### src/rtl/mux4x2_rr_sched.sv
// Round-robin 4-to-2 lane scheduler: grants up to two valid lanes per cycle onto registered out0/out1.
// Optional per-lane saturating grant counters are enabled with `define MUX4X2_SCHED_STATS_EN.
module mux4x2_rr_sched #(
    parameter int BW    = 8,
    parameter int CNT_W = 16
) (
    input  logic          clk,
    input  logic          reset,
    input  logic [BW:0]   in0,
    input  logic [BW:0]   in1,
    input  logic [BW:0]   in2,
    input  logic [BW:0]   in3,
    output logic [3:0]    ready,
    output logic [BW:0]   out0,
    output logic [BW:0]   out1,
    output logic [1:0]    gnt0_idx,
    output logic [1:0]    gnt1_idx,
    output logic          active
`ifdef MUX4X2_SCHED_STATS_EN
    ,
    output logic [CNT_W-1:0] gnt_cnt0,
    output logic [CNT_W-1:0] gnt_cnt1,
    output logic [CNT_W-1:0] gnt_cnt2,
    output logic [CNT_W-1:0] gnt_cnt3
`endif
);

    logic [BW:0]  lane_w_s [4];
    logic [3:0]   vld_s;
    logic [1:0]   ptr_r;
    logic [1:0]   lane_s;
    logic [1:0]   sel0_s;
    logic [1:0]   sel1_s;
    logic         has0_s;
    logic         has1_s;
    logic [3:0]   grant_s;
    logic [1:0]   ptr_nxt_s;
    logic [BW:0]  out0_nxt_s;
    logic [BW:0]  out1_nxt_s;
    logic [BW:0]  out0_r;
    logic [BW:0]  out1_r;
    logic [1:0]   gnt0_idx_r;
    logic [1:0]   gnt1_idx_r;
    logic         active_r;

    // Gather lane words into an indexable array and extract the valid bits.
    always_comb begin
        lane_w_s[0] = in0;
        lane_w_s[1] = in1;
        lane_w_s[2] = in2;
        lane_w_s[3] = in3;
        vld_s = {in3[BW], in2[BW], in1[BW], in0[BW]};
    end

    // Scan lanes starting at ptr; first valid lane takes slot 0, second takes slot 1.
    always_comb begin
        sel0_s = 2'd0;
        sel1_s = 2'd0;
        has0_s = 1'b0;
        has1_s = 1'b0;
        lane_s = 2'd0;
        for (int k = 0; k < 4; k++) begin
            lane_s = ptr_r + 2'(k);
            if (vld_s[lane_s] && !has0_s) begin
                has0_s = 1'b1;
                sel0_s = lane_s;
            end else if (vld_s[lane_s] && !has1_s) begin
                has1_s = 1'b1;
                sel1_s = lane_s;
            end else begin
                has1_s = has1_s;
            end
        end
    end

    // Grant vector, next-state pointer and next output words.
    always_comb begin
        grant_s = 4'b0000;
        if (has0_s) begin
            grant_s[sel0_s] = 1'b1;
        end else begin
            grant_s = 4'b0000;
        end
        if (has1_s) begin
            grant_s[sel1_s] = 1'b1;
        end else begin
            grant_s = grant_s;
        end
        if (has1_s) begin
            ptr_nxt_s = sel1_s + 2'd1;
        end else if (has0_s) begin
            ptr_nxt_s = sel0_s + 2'd1;
        end else begin
            ptr_nxt_s = ptr_r;
        end
        out0_nxt_s = has0_s ? {1'b1, lane_w_s[sel0_s][BW-1:0]} : {(BW+1){1'b0}};
        out1_nxt_s = has1_s ? {1'b1, lane_w_s[sel1_s][BW-1:0]} : {(BW+1){1'b0}};
    end

    // Ready is suppressed while reset is asserted so no word is consumed.
    assign ready = reset ? grant_s : 4'b0000;

    // Pointer and registered output slots.
    always_ff @(posedge clk or negedge reset) begin
        if (!reset) begin
            ptr_r      <= 2'd0;
            out0_r     <= {(BW+1){1'b0}};
            out1_r     <= {(BW+1){1'b0}};
            gnt0_idx_r <= 2'd0;
            gnt1_idx_r <= 2'd0;
            active_r   <= 1'b0;
        end else begin
            ptr_r      <= ptr_nxt_s;
            out0_r     <= out0_nxt_s;
            out1_r     <= out1_nxt_s;
            gnt0_idx_r <= has0_s ? sel0_s : 2'd0;
            gnt1_idx_r <= has1_s ? sel1_s : 2'd0;
            active_r   <= has0_s | has1_s;
        end
    end

    assign out0     = out0_r;
    assign out1     = out1_r;
    assign gnt0_idx = gnt0_idx_r;
    assign gnt1_idx = gnt1_idx_r;
    assign active   = active_r;

`ifdef MUX4X2_SCHED_STATS_EN
    logic [CNT_W-1:0] cnt_r [4];

    // Per-lane grant counters that stick at all-ones instead of wrapping.
    always_ff @(posedge clk or negedge reset) begin
        if (!reset) begin
            for (int i = 0; i < 4; i++) begin
                cnt_r[i] <= {CNT_W{1'b0}};
            end
        end else begin
            for (int i = 0; i < 4; i++) begin
                if (grant_s[i] && (cnt_r[i] != {CNT_W{1'b1}})) begin
                    cnt_r[i] <= cnt_r[i] + CNT_W'(1);
                end else begin
                    cnt_r[i] <= cnt_r[i];
                end
            end
        end
    end

    assign gnt_cnt0 = cnt_r[0];
    assign gnt_cnt1 = cnt_r[1];
    assign gnt_cnt2 = cnt_r[2];
    assign gnt_cnt3 = cnt_r[3];
`endif

endmodule
### config.mk
export PLATFORM = ihp-sg13g2
export DESIGN_NAME = mux4x2_rr_sched
export DESIGN_NICKNAME = d
export VERILOG_FILES = /design/src/rtl/mux4x2_rr_sched.sv
export SDC_FILE = /design/constraint.sdc
export NUM_CORES = 1
export LEC_CHECK = 0
export ABC_AREA = 1
export ABC_CLOCK_PERIOD_IN_PS = 1350
export BUFFER_PORTS_ARGS = -buffer_cell sg13g2_buf_4
export CAP_MARGIN = 5
export CELL_PAD_IN_SITES_DETAIL_PLACEMENT = 1
export CELL_PAD_IN_SITES_GLOBAL_PLACEMENT = 2
export CORE_MARGIN = 35
export CORE_UTILIZATION = 26
export CTS_CLUSTER_DIAMETER = 150
export DETAILED_ROUTE_END_ITERATION = 10
export PLACE_DENSITY = 0.81
export SYNTH_ARGS = -nofsm -noshare
export SYNTH_HDL_FRONTEND = slang
export SYNTH_SLANG_ARGS = --single-unit
### constraint.sdc
create_clock -name clk -period 1.35 [get_ports clk]
set_input_delay 0.0675 -clock clk [delete_from_list [all_inputs] [get_ports clk]]
set_output_delay 0.0675 -clock clk [all_outputs]
set_load 0.01 [all_outputs]
# --- Word-level counts from Yosys, hierarchy flattened ---
# Index checks and enable logic that the tools add are counted.
word_totals:
  ff_bits: 25
  in_bits: 38
classes:
  magnitude_cmp: 10
  n_addsub: 5
  reduce_logical: 15
  muxes: 49
  bitwise: 4
op_table:
  columns: ["cell", "n"]
  rows:
  - ["$bmux 9 s2", 2]
  - ["$mux 8", 4]
  - ["$mux 2", 15]
  - ["$lt 2x3->1 const B", 6]
  - ["$mux 9", 2]
  - ["$mux 1", 17]
  - ["$mux 4", 3]
  - ["$bmux 1 s2", 4]
  - ["$logic_and 1x1->1", 8]
  - ["$add 2x1->2 const B", 3]
  - ["$ge 3x3->1 const B", 2]
  - ["$logic_not 1->1", 6]
  - ["$not 2->3", 2]
  - ["$add 2x2->2 const B", 2]
  - ["$demux 1 s2", 2]
  - ["$ge 2x1->1 const B", 2]
  - ["$or 4x4->4", 1]
  - ["$reduce_bool 2->1", 1]
  - ["$or 1x1->1", 1]

# --- Logic depth before layout (Yosys ltp) ---
# Gate-level depths: netlist (run 1).
logic_depth:
  word_depth: 23
  mapped_depth: 16
  depth_no_buf: 16

# --- Worst setup path after synthesis (run 1) ---
# Ideal clock, no wire load.
synth_path:
  path_type: "flip-flop to flip-flop"
  from: "register ptr_r[1]"
  to: "register ptr_r[1]"
  setup_slack_ns: -0.008
  n_path_buf: 1
  path_stages_with_launch: 14
  arrival_ns: 1.241
  t_required_ns: 1.233
  setup_time_ns: 0.117
  path_cell_list: "dfrbpq_1 xnor2_1 nor2_2 nor2_2 nand2_2 inv_1 nand2_1 nand2_1 nand2_1 nand2_1 buf_2 nand2_1 xor2_1 nand2_1"
synth_via:
  elab_chain_cells: 18
synth_rtl:
  columns: ["element", "line", "source"]
  rows:
  - ["start, declared", "30", "logic [1:0] ptr_r;"]
  - ["start signal, assigned", "113", "ptr_r <= ptr_nxt_s;"]
  - ["$bmux 1 s2", "64, 67", null]
  - ["$mux 1 (not written as such)", "64, 67", null]
  - ["$mux 1", "64, 67", null]
  - ["$mux 1", "64", "if (vld_s[lane_s] && !has0_s) begin"]
  - ["$logic_not 1->1", "67", "end else if (vld_s[lane_s] && !has1_s) begin"]
  - ["$logic_and 1x1->1", "67", null]
  - ["$mux 1", "67", null]
  - ["$mux 1", "64", null]
  - ["[... 2 more ...]", null, null]
  - ["$mux 1", "67", null]
  - ["$mux 1", "64", null]
  - ["$logic_not 1->1", "67", null]
  - ["$logic_and 1x1->1", "67", null]
  - ["$mux 2", "67", null]
  - ["$mux 2", "64", null]
  - ["$add 2x1->2", "90", "ptr_nxt_s = sel1_s + 2'd1;"]
  - ["$mux 2", "89", "if (has1_s) begin"]
# Several ways; a longest one is shown, not always the timed one. The select of a mux whose other input is x is not followed.
# A chain may end at the register's enable or synchronous reset.

# --- Worst setup path in the final report (run 1) ---
layout_path:
  from: "register ptr_r[0]"
  to: "output port ready[3]"
layout_via:
  elab_chain_cells: 23
layout_rtl:
  columns: ["element", "line", "source"]
  rows:
  - ["$bmux 1 s2", "64, 67", null]
  - ["$mux 1 (not written as such)", "64, 67", null]
  - ["$mux 1", "64, 67", null]
  - ["$mux 1", "64", null]
  - ["$logic_not 1->1", "67", null]
  - ["$logic_and 1x1->1", "67", null]
  - ["$mux 1", "67", null]
  - ["$mux 1", "64", null]
  - ["[... 7 more ...]", null, null]
  - ["$mux 2", "64", null]
  - ["$lt 2x3->1 (not written as such) or $ge 2x1->1 (tied branches)", "85", "grant_s[sel1_s] = 1'b1;"]
  - ["$logic_and 1x1->1 (not written as such)", "85", null]
  - ["$mux 1 (not written as such)", "85", null]
  - ["$demux 1 s2", "85", null]
  - ["$or 4x4->4 (no line)", null, null]
  - ["$mux 4 *", "84", "if (has1_s) begin"]
  - ["$mux 4 *", "101", "assign ready = reset ? grant_s : 4'b0000;"]
  - ["end, declared", "13", "output logic [3:0] ready,"]
# Mark *: on every way between the ends. The rest lies on a longest branch, timed or not. The select of a mux whose other input is x is not followed.

==> flow_summary.toml, run 1 <==
[sta]
post-route-min-period_ps = 1670
fin_crit_sh_pct = 124
tightest_slew_ps = 219
finalSetupTns_ps = -5530
max_freq_ghz = 0.599
fin_ws_ps = -319
fin_skew_ps = 8.60
rsz0062_at_grt = "true"
hold_viol = 0
finalSetupViolCount = 22
drv_fanout = 0
slew_headroom_pct = 91.3
drv_slew = 0
hold-worst-slack_ps = 110

[clock_network]
cts_buffers = 5
cts.sinks = 24
cts_buffer_depth = 2
cts.clk_slew.worst_paths_ps = 50
root_buffer = "buf_4"
tritoncts = "built"
hold_buffers = 0
htreeDepth = 2
clk_latency_ps = 200

[detailed_routing]
highest_layer = "Metal4"
metal4_length_um = 179
drt-total-wl_um = 11500
dr.pass1.iters = 4
metal2_length_um = 6590
drc = 0
num_vias = 2125
ant_nets = 0
drtIter0Drc = 86
routedWlPerCell_um = 27.4
viasPerCell = 5.06
wl_metal3_um = 4730

[grt]
grt_usage_pct = 4.69
grt_pass1_wl_um = 16700
grt_pass1_vias = 2346
antenna_found_initial = 0
grt_max_degree = 9
grt_overflow = 0

[setup_path]
arrival_ps = 1600
cp_data_required_time_ps = 1280
cp-end-kind = "output port"
slowest_stage = "dfrbpq_2"
crit_fanout = 6
crit_chain = "xnor2_1 > buf_2 > buf_1 > o21ai_1 > buf_2 > nand2_2 > nand2_2 > nand3_1 > buf_1 > nor2_2 > nor2_1 > nor2_1 > buf_4"
path_class = "reg2out"
worst_setup_path_start_kind = "flip-flop"
crit_family = "buffers and inverters"
cpPeakStageDelay_ps = 230
path_buf_inv = 5

[floorplan]
fp.dieW_um = 180
start_util_pct = 27.0
boundaryPins = 65
core_area_um2 = 11600
fp-row-count = 28
die-area_um2 = 32300
die-height_um = 180
well_tap_count = 0

[synth]
synth_commonest_cells = "nand2_1 (118), nor2_1 (37), dfrbpq_1 (24)"
syn-cell-area_um2 = 3130
ys.flop_type = "dfrbpq_1"
synth_cell_types = 22
netlist.area_leader.share_pct = 37.6
ys_seq_area_share_pct = 37.6
synth_area_leaders = "dfrbpq_1 (38%), nand2_1 (27%), nor2_1 (8.6%)"
synth.most_common_cell = "nand2_1"
synthCells = 271
syn_nets = 309
ys_ff_latch = 24
synth_top_area_cell = "dfrbpq_1"
avgSynthCellArea_um2 = 11.5
synth_warnings = 1

[placement]
dp.cells = 389
numPortBuffers = 64
hpwl_um = 9190
place_congestion = 0.513
dp_worst_setup_slack_ps = -253

[status]
status = "finished with violations"
failed_checks = "setup timing"

[finish]
area_growth_pct = 64.9
final_cell_count_no_fill = 420
fillers = 877
drive_gt1_share_pct = 41.4
layout.nets = 458
n_antenna_cell = 0

[flow_run]
maxCapViolCount = 0

[min_path]
hp-class = "in2reg"
==> cell usage in the layout, fill, tap and decap left out, drive strengths merged <==
cell type | netlist | final
xor2 | 2 | 2
inv | 21 | 21
nand3 | 21 | 21
and2 | 1 | 1
buf | 7 | 156
o21ai | 6 | 6
nor2b | 12 | 12
nand2b | 3 | 3
dfrbpq | 24 | 24
nand2 | 121 | 121
xnor2 | 1 | 1
nor3 | 2 | 2
nor2 | 43 | 43
a21oi | 7 | 7
==> path summary, 6_finish.rpt <==
kind,from,to,slack (ps),cells after the start
min in group asynchronous,reset,gnt1_idx[1],180,2
worst max register to register,ptr_r[0],out0[7],-290,18
worst min-delay path,in3[2],out1[2],110,5
max in group asynchronous,reset,ptr_r[0],870,3
worst min register to register,ptr_r[1],ptr_r[1],410,3
worst max-delay path,ptr_r[0],ready[3],-320,13
==> metrics by stage <==
step,utilization [%],cell area (um^2)
5_1_grt,44.5,5160
4_1_cts,43.0,4980
6_report,44.5,5160
2_1_floorplan,-,3150
3_5_place_dp,39.6,4590
3_3_place_gp,39.6,4590
==> worst register-to-register path, delay by kind of cell, from the launching register on <==
| family | cells | stage delay, ps |
|---|---|---|
| and+or+nand+nor | 11 | 740 |
| AOI/OAI and AO/OA | 1 | 50 |
| buffers and inverters | 6 | 520 |
| DFF | 1 | 230 |
==> registers in the layout (all words and copies together) (netlist names) <==
register / flops
gnt1_idx: 2
out0: 8
ptr_r: 2
active: 1
gnt0_idx: 2
out1: 9
==> repair_timing <==
| item | CTS | global route |
|---|---|---|
| gates resized for setup | 42 | 36 |
| endpoints found under the setup margin | 24 | 25 |
| pin swaps | 15 | 10 |
| setup buffers | 23 | 8 |
==> cells by family (layout without fill, tap and decap cells) <==
logic type                after synthesis  after routing  synth area share, %
xor gates and xnor gates                3              3                 1.39
AOI/OAI and AO/OA                      13             13                 3.77
buffers and inverters                  28            177                 6.38
DFF                                    24             24                 37.6
and+or+nand+nor                       203            203                 50.9
==> per-layer routing <==
layer | vias to the layer above | GRT usage (%)
Metal5 | - | 0
Metal3 | 26 | 7.23
Metal1 | 1147 | -
Metal4 | 0 | 0
Metal2 | 952 | 12.0
==> final cells by class <==
cell class	instances	area, um^2	share of cell area, %
inverter	21	138	2.67
multi-input combinational	219	1940	37.6
clock buffer	7	87.1	1.69
timing repair buffer	149	1820	35.2
sequential	24	1180	22.9
Power of run 1 is not shown: default switching activity piles up to over one toggle a cycle in this logic, so the estimate is an artifact.
==> run 2, diff against run 1 <==
ABC_CLOCK_PERIOD_IN_PS = not set   (was 1350)
PLACE_DENSITY = not set   (was 0.81)
PLACE_DENSITY_LB_ADDON = 0.3   (was not set)
==> run 2 against run 1 <==
- the flow still finishes with violations (setup timing)
- clock skew increased by 6.6 ps
- via count down 1.0%
- global-route usage decreased by 0.12 points
- critical path type unchanged
- sequential share of layout area up 0.56 points
==> flow_summary.toml, run 2 (synthesized netlist as in run 1, its figures left out) <==
[sta]
slew_headroom_pct = 87.6
drv_fanout = 0
drv_slew = 0
tightest_slew_ps = 311
hold_viol = 0
max_freq_ghz = 0.595
rsz0062_at_grt = "true"
fin_skew_ps = 15.1
finalSetupViolCount = 22
post-route-min-period_ps = 1680
fin_crit_sh_pct = 124
fin_ws_ps = -329

[finish]
area_growth_pct = 60.9
largest_register_ffs = 9
n_antenna_cell = 0
layout.nets = 457
drive_gt1_share_pct = 35.2
layout_common_cells = "nand2_1 (105), buf_4 (74), buf_1 (57), nor2_1 (30), dfrbpq_1 (22)"
final_common_cell = "nand2_1"

[setup_path]
rrSetupSlack_ps = -290
arrival_ps = 1610
cp-end-kind = "output port"
cp_data_required_time_ps = 1280
worst_setup_path_start_kind = "flip-flop"
r2r_cells = 16
path_class = "reg2out"
crit_fanout = 8

[floorplan]
die-area_um2 = 32300
well_tap_count = 0
die-height_um = 180
fp-row-count = 28
core_area_um2 = 11600
fp.dieW_um = 180
start_util_pct = 27.0
boundaryPins = 65

[placement]
dp_worst_setup_slack_ps = -222
hpwl_um = 9020
numPortBuffers = 64
place_congestion = 0.531

[detailed_routing]
metal2_length_um = 5540
drt-total-wl_um = 10900
dr.pass1.iters = 4
drc = 0
ant_nets = 0
metal4_length_um = 178
drtIter0Drc = 57
viasPerCell = 5.01
routedWlPerCell_um = 26.0
wl_metal3_um = 5220
num_vias = 2103

[clock_network]
htreeDepth = 2
cts.clk_slew.worst_paths_ps = 50
root_buffer = "buf_4"
cts_buffers = 5
hold_buffers = 0
cts.sinks = 24
tritoncts = "built"
clk_latency_ps = 200
cts_buffer_depth = 2

[grt]
grt_pass1_vias = 2318
grt_usage_pct = 4.58
grt_overflow = 0
grt_pass1_wl_um = 16300
antenna_found_initial = 0
grt_max_degree = 9

[status]
status = "finished with violations"
failed_checks = "setup timing"

[min_path]
hp-class = "in2async"

[flow_run]
maxCapViolCount = 0
## run 2: changes by cell type in the layout (fill, tap and decap cells not counted), moves of 3 or more
cell and change:
nor2_2 -5, inv_4 -3, buf_2 -7, buf_1 +7, nor2_1 +5, nand2_2 -13
nand2_1 +13, inv_2 +5
## run 2: cell type report
cell class                 count  area (um^2)
clock buffer                   8         94.3
fill                         882         6550
inverter                      21          131
multi-input combinational    219         1850
sequential                    24         1180
timing repair buffer         148         1780
## run 2: what timing repair did
| action | 4_1_cts | 5_1_grt |
|---|---|---|
| setup buffers | 20 | 6 |
| endpoints found under the setup margin | 24 | 27 |
| pin swaps | 13 | 8 |
| resized for setup | 28 | 20 |
## run 2: final timing paths
kind                       startpoint  endpoint
min in group clk               in1[5]   out0[5]
hold reg to reg              ptr_r[1]  ptr_r[1]
setup / recovery             ptr_r[0]  ready[0]
max in group asynchronous       reset   out0[6]
hold / removal                  reset   out1[5]
setup reg to reg             ptr_r[0]   out1[6]
## run 2: worst max-delay path: stages (launching register included)
cell      delay [ps]
dfrbpq_2         240
buf_1             90
xor2_1           140
nor2_2            50
nor2_2            50
nand2_2           90
nor2_2           100
nand2_2           70
buf_4             90
nand3_1           90
buf_2            100
nand3_1           90
a21oi_1          100
buf_4            110
## run 2: per-stage QoR
stage                     TNS [ps]  util (%)  instance area, um^2  cells  hold slack, ps
after floorplan                  0         -                 3150    271             165
final                        -5780      43.5                 5040    420            86.5
after CTS                    -5440      42.4                 4920    414            84.5
after detailed placement     -4060      39.4                 4560    388             296
after global routing         -9440      43.5                 5040    420            82.8
after global placement       -2880      39.4                 4560    388             294
## run 2: per-layer routing
layer | part of all wire [%] | track usage, % | vias up
Metal1 | - | - | 1147
Metal2 | 51 | 10.6 | 935
Metal3 | 48 | 7.98 | 19
Metal4 | 1.6 | 0 | 2
Metal5 | 0.082 | 0 | -
Power of run 2 is left out for the same reason.
==> run 3, diff against run 2 <==
==> constraint.sdc (replaced) <==
create_clock -name clk -period 1.35 [get_ports clk]
set_input_delay 0.2025 -clock clk [delete_from_list [all_inputs] [get_ports clk]]
set_output_delay 0.2025 -clock clk [all_outputs]
set_load 0.01 [all_outputs]
==> run 3 against run 2 <==
- the flow still finishes with violations (setup timing)
- design area is 2.4% higher
- setup slack worse by 85 ps
- clock skew is 2.3 ps higher
- core utilization is 1.0 points higher
- via count is 0.29% lower
- cell count is 0.24% lower
- global-route usage hardly changed
- fmax is 4.8% lower
- clock-buffer cell count stayed put
- critical path depth is 1 higher
==> flow_summary.toml, run 3 (synthesized netlist as in run 1, its figures left out) <==
[status]
status = "finished with violations"
failed_checks = "setup timing"

[placement]
numPortBuffers = 64
place_congestion = 0.536
dp.cells = 392
place_area_um2 = 4530
hpwl_um = 9200

[detailed_routing]
viasPerCell = 5.00
routedWlPerCell_um = 26.8
drc = 0
dr.pass1.iters = 4
ant_nets = 0
num_vias = 2097
drt-total-wl_um = 11200
drtIter0Drc = 67

[clock_network]
clk_latency_ps = 210
tritoncts = "built"
hold_buffers = 0
cts_buffers = 5
cts.sinks = 24
cts.clk_slew.worst_paths_ps = 60
htreeDepth = 2
root_buffer = "buf_4"
cts_buffer_depth = 2

[grt]
grt_max_degree = 9
antenna_found_initial = 0
grt_pass1_vias = 2302
grt_pass1_wl_um = 16300
grt_overflow = 0
grtUsagemetal3_pct = 7.81
grt_usage_pct = 4.62
grt_use_metal4_pct = 0
grt_util_metal2_pct = 11.0
grt_busiest_layer = "Metal2"

[sta]
hold_viol = 0
slew_headroom_pct = 91.3
post-route-min-period_ps = 1760
fin_skew_ps = 17.4
tightest_slew_ps = 219
fin_ws_ps = -414
drv_fanout = 0
finalSetupViolCount = 23
fin_crit_sh_pct = 131
rsz0062_at_grt = "true"
max_freq_ghz = 0.567
hold-worst-slack_ps = 208
drv_slew = 0

[floorplan]
core_area_um2 = 11600
fp-row-count = 28
die-area_um2 = 32300
start_util_pct = 27.0
fp.dieW_um = 180
die-height_um = 180
well_tap_count = 0
boundaryPins = 65

[setup_path]
cp-end-kind = "output port"
path_class = "reg2out"
crit_fanout = 8
arrival_ps = 1560
worst_setup_path_start_kind = "flip-flop"
cp_data_required_time_ps = 1150

[finish]
layout.nets = 456
final_cell_count_no_fill = 419
final_area_um2 = 5160
n_antenna_cell = 0
layout_common_cells = "nand2_1 (101), buf_4 (68), buf_1 (50), nor2_1 (27), dfrbpq_1 (22)"
drive_gt1_share_pct = 38.2
largest_register_ffs = 9
final_common_cell = "nand2_1"
area_growth_pct = 64.8

[flow_run]
maxCapViolCount = 0

[min_path]
hp-class = "in2async"
run 3: cell count changes in the layout (fill, tap and decap cells not counted), sizes merged:
cell / previous run / this run
buf: 156 / 155
run 3: metal layers:
layer	vias to the layer above	wire length (um)
Metal1	1147	-
Metal2	928	5820
Metal3	22	5310
Metal4	0	98
Metal5	-	0
run 3: layout make-up:
cell class / count / area, um^2
flip-flops and latches: 24 / 1180
repair buffers: 147 / 1870
clock buffers: 8 / 94.3
multi-input cells: 219 / 1890
fillers: 857 / 6430
inverters: 21 / 131
run 3: metrics by stage:
stage | worst slack, ps | setup TNS (ps) | util, %
after floorplan | -5.95 | -5.95 | -
after global placement | -263 | -4400 | 39.1
after detailed placement | -262 | -5200 | 39.1
after CTS | -413 | -6320 | 43.2
after global routing | -569 | -10630 | 44.5
final | -414 | -7100 | 44.5
run 3: worst paths after layout:
check | from | endpoint | slack (ps) | cells after the start
worst max register to register | ptr_r[0] | out0[4] | -340 | 18
worst min-delay path | reset | out0[2] | 210 | 1
worst max-delay path | ptr_r[0] | ready[2] | -410 | 14
min in group clk | in3[7] | out1[7] | 250 | 5
worst min register to register | ptr_r[1] | ptr_r[1] | 350 | 2
max in group asynchronous | reset | ptr_r[0] | 840 | 2
run 3: worst max-delay path: stages (launching register included):
cell,delay (ps)
dfrbpq_2,260
buf_2,110
nor2_2,30
nor2_2,60
nor2_2,40
nor2_2,70
nand2_2,90
nor2_2,110
nand2_2,60
nand3_1,80
buf_2,100
nor2b_2,140
nor2_2,50
nor2_2,70
buf_8,90
run 3: repair_timing:
action                                 4_1_cts  5_1_grt
pin swaps                                   15       12
setup buffers                               22        5
setup endpoints to repair                   25       26
gates resized for setup                     47       26
endpoints found under the hold margin        0        0
Power of run 3 is left out for the same reason.
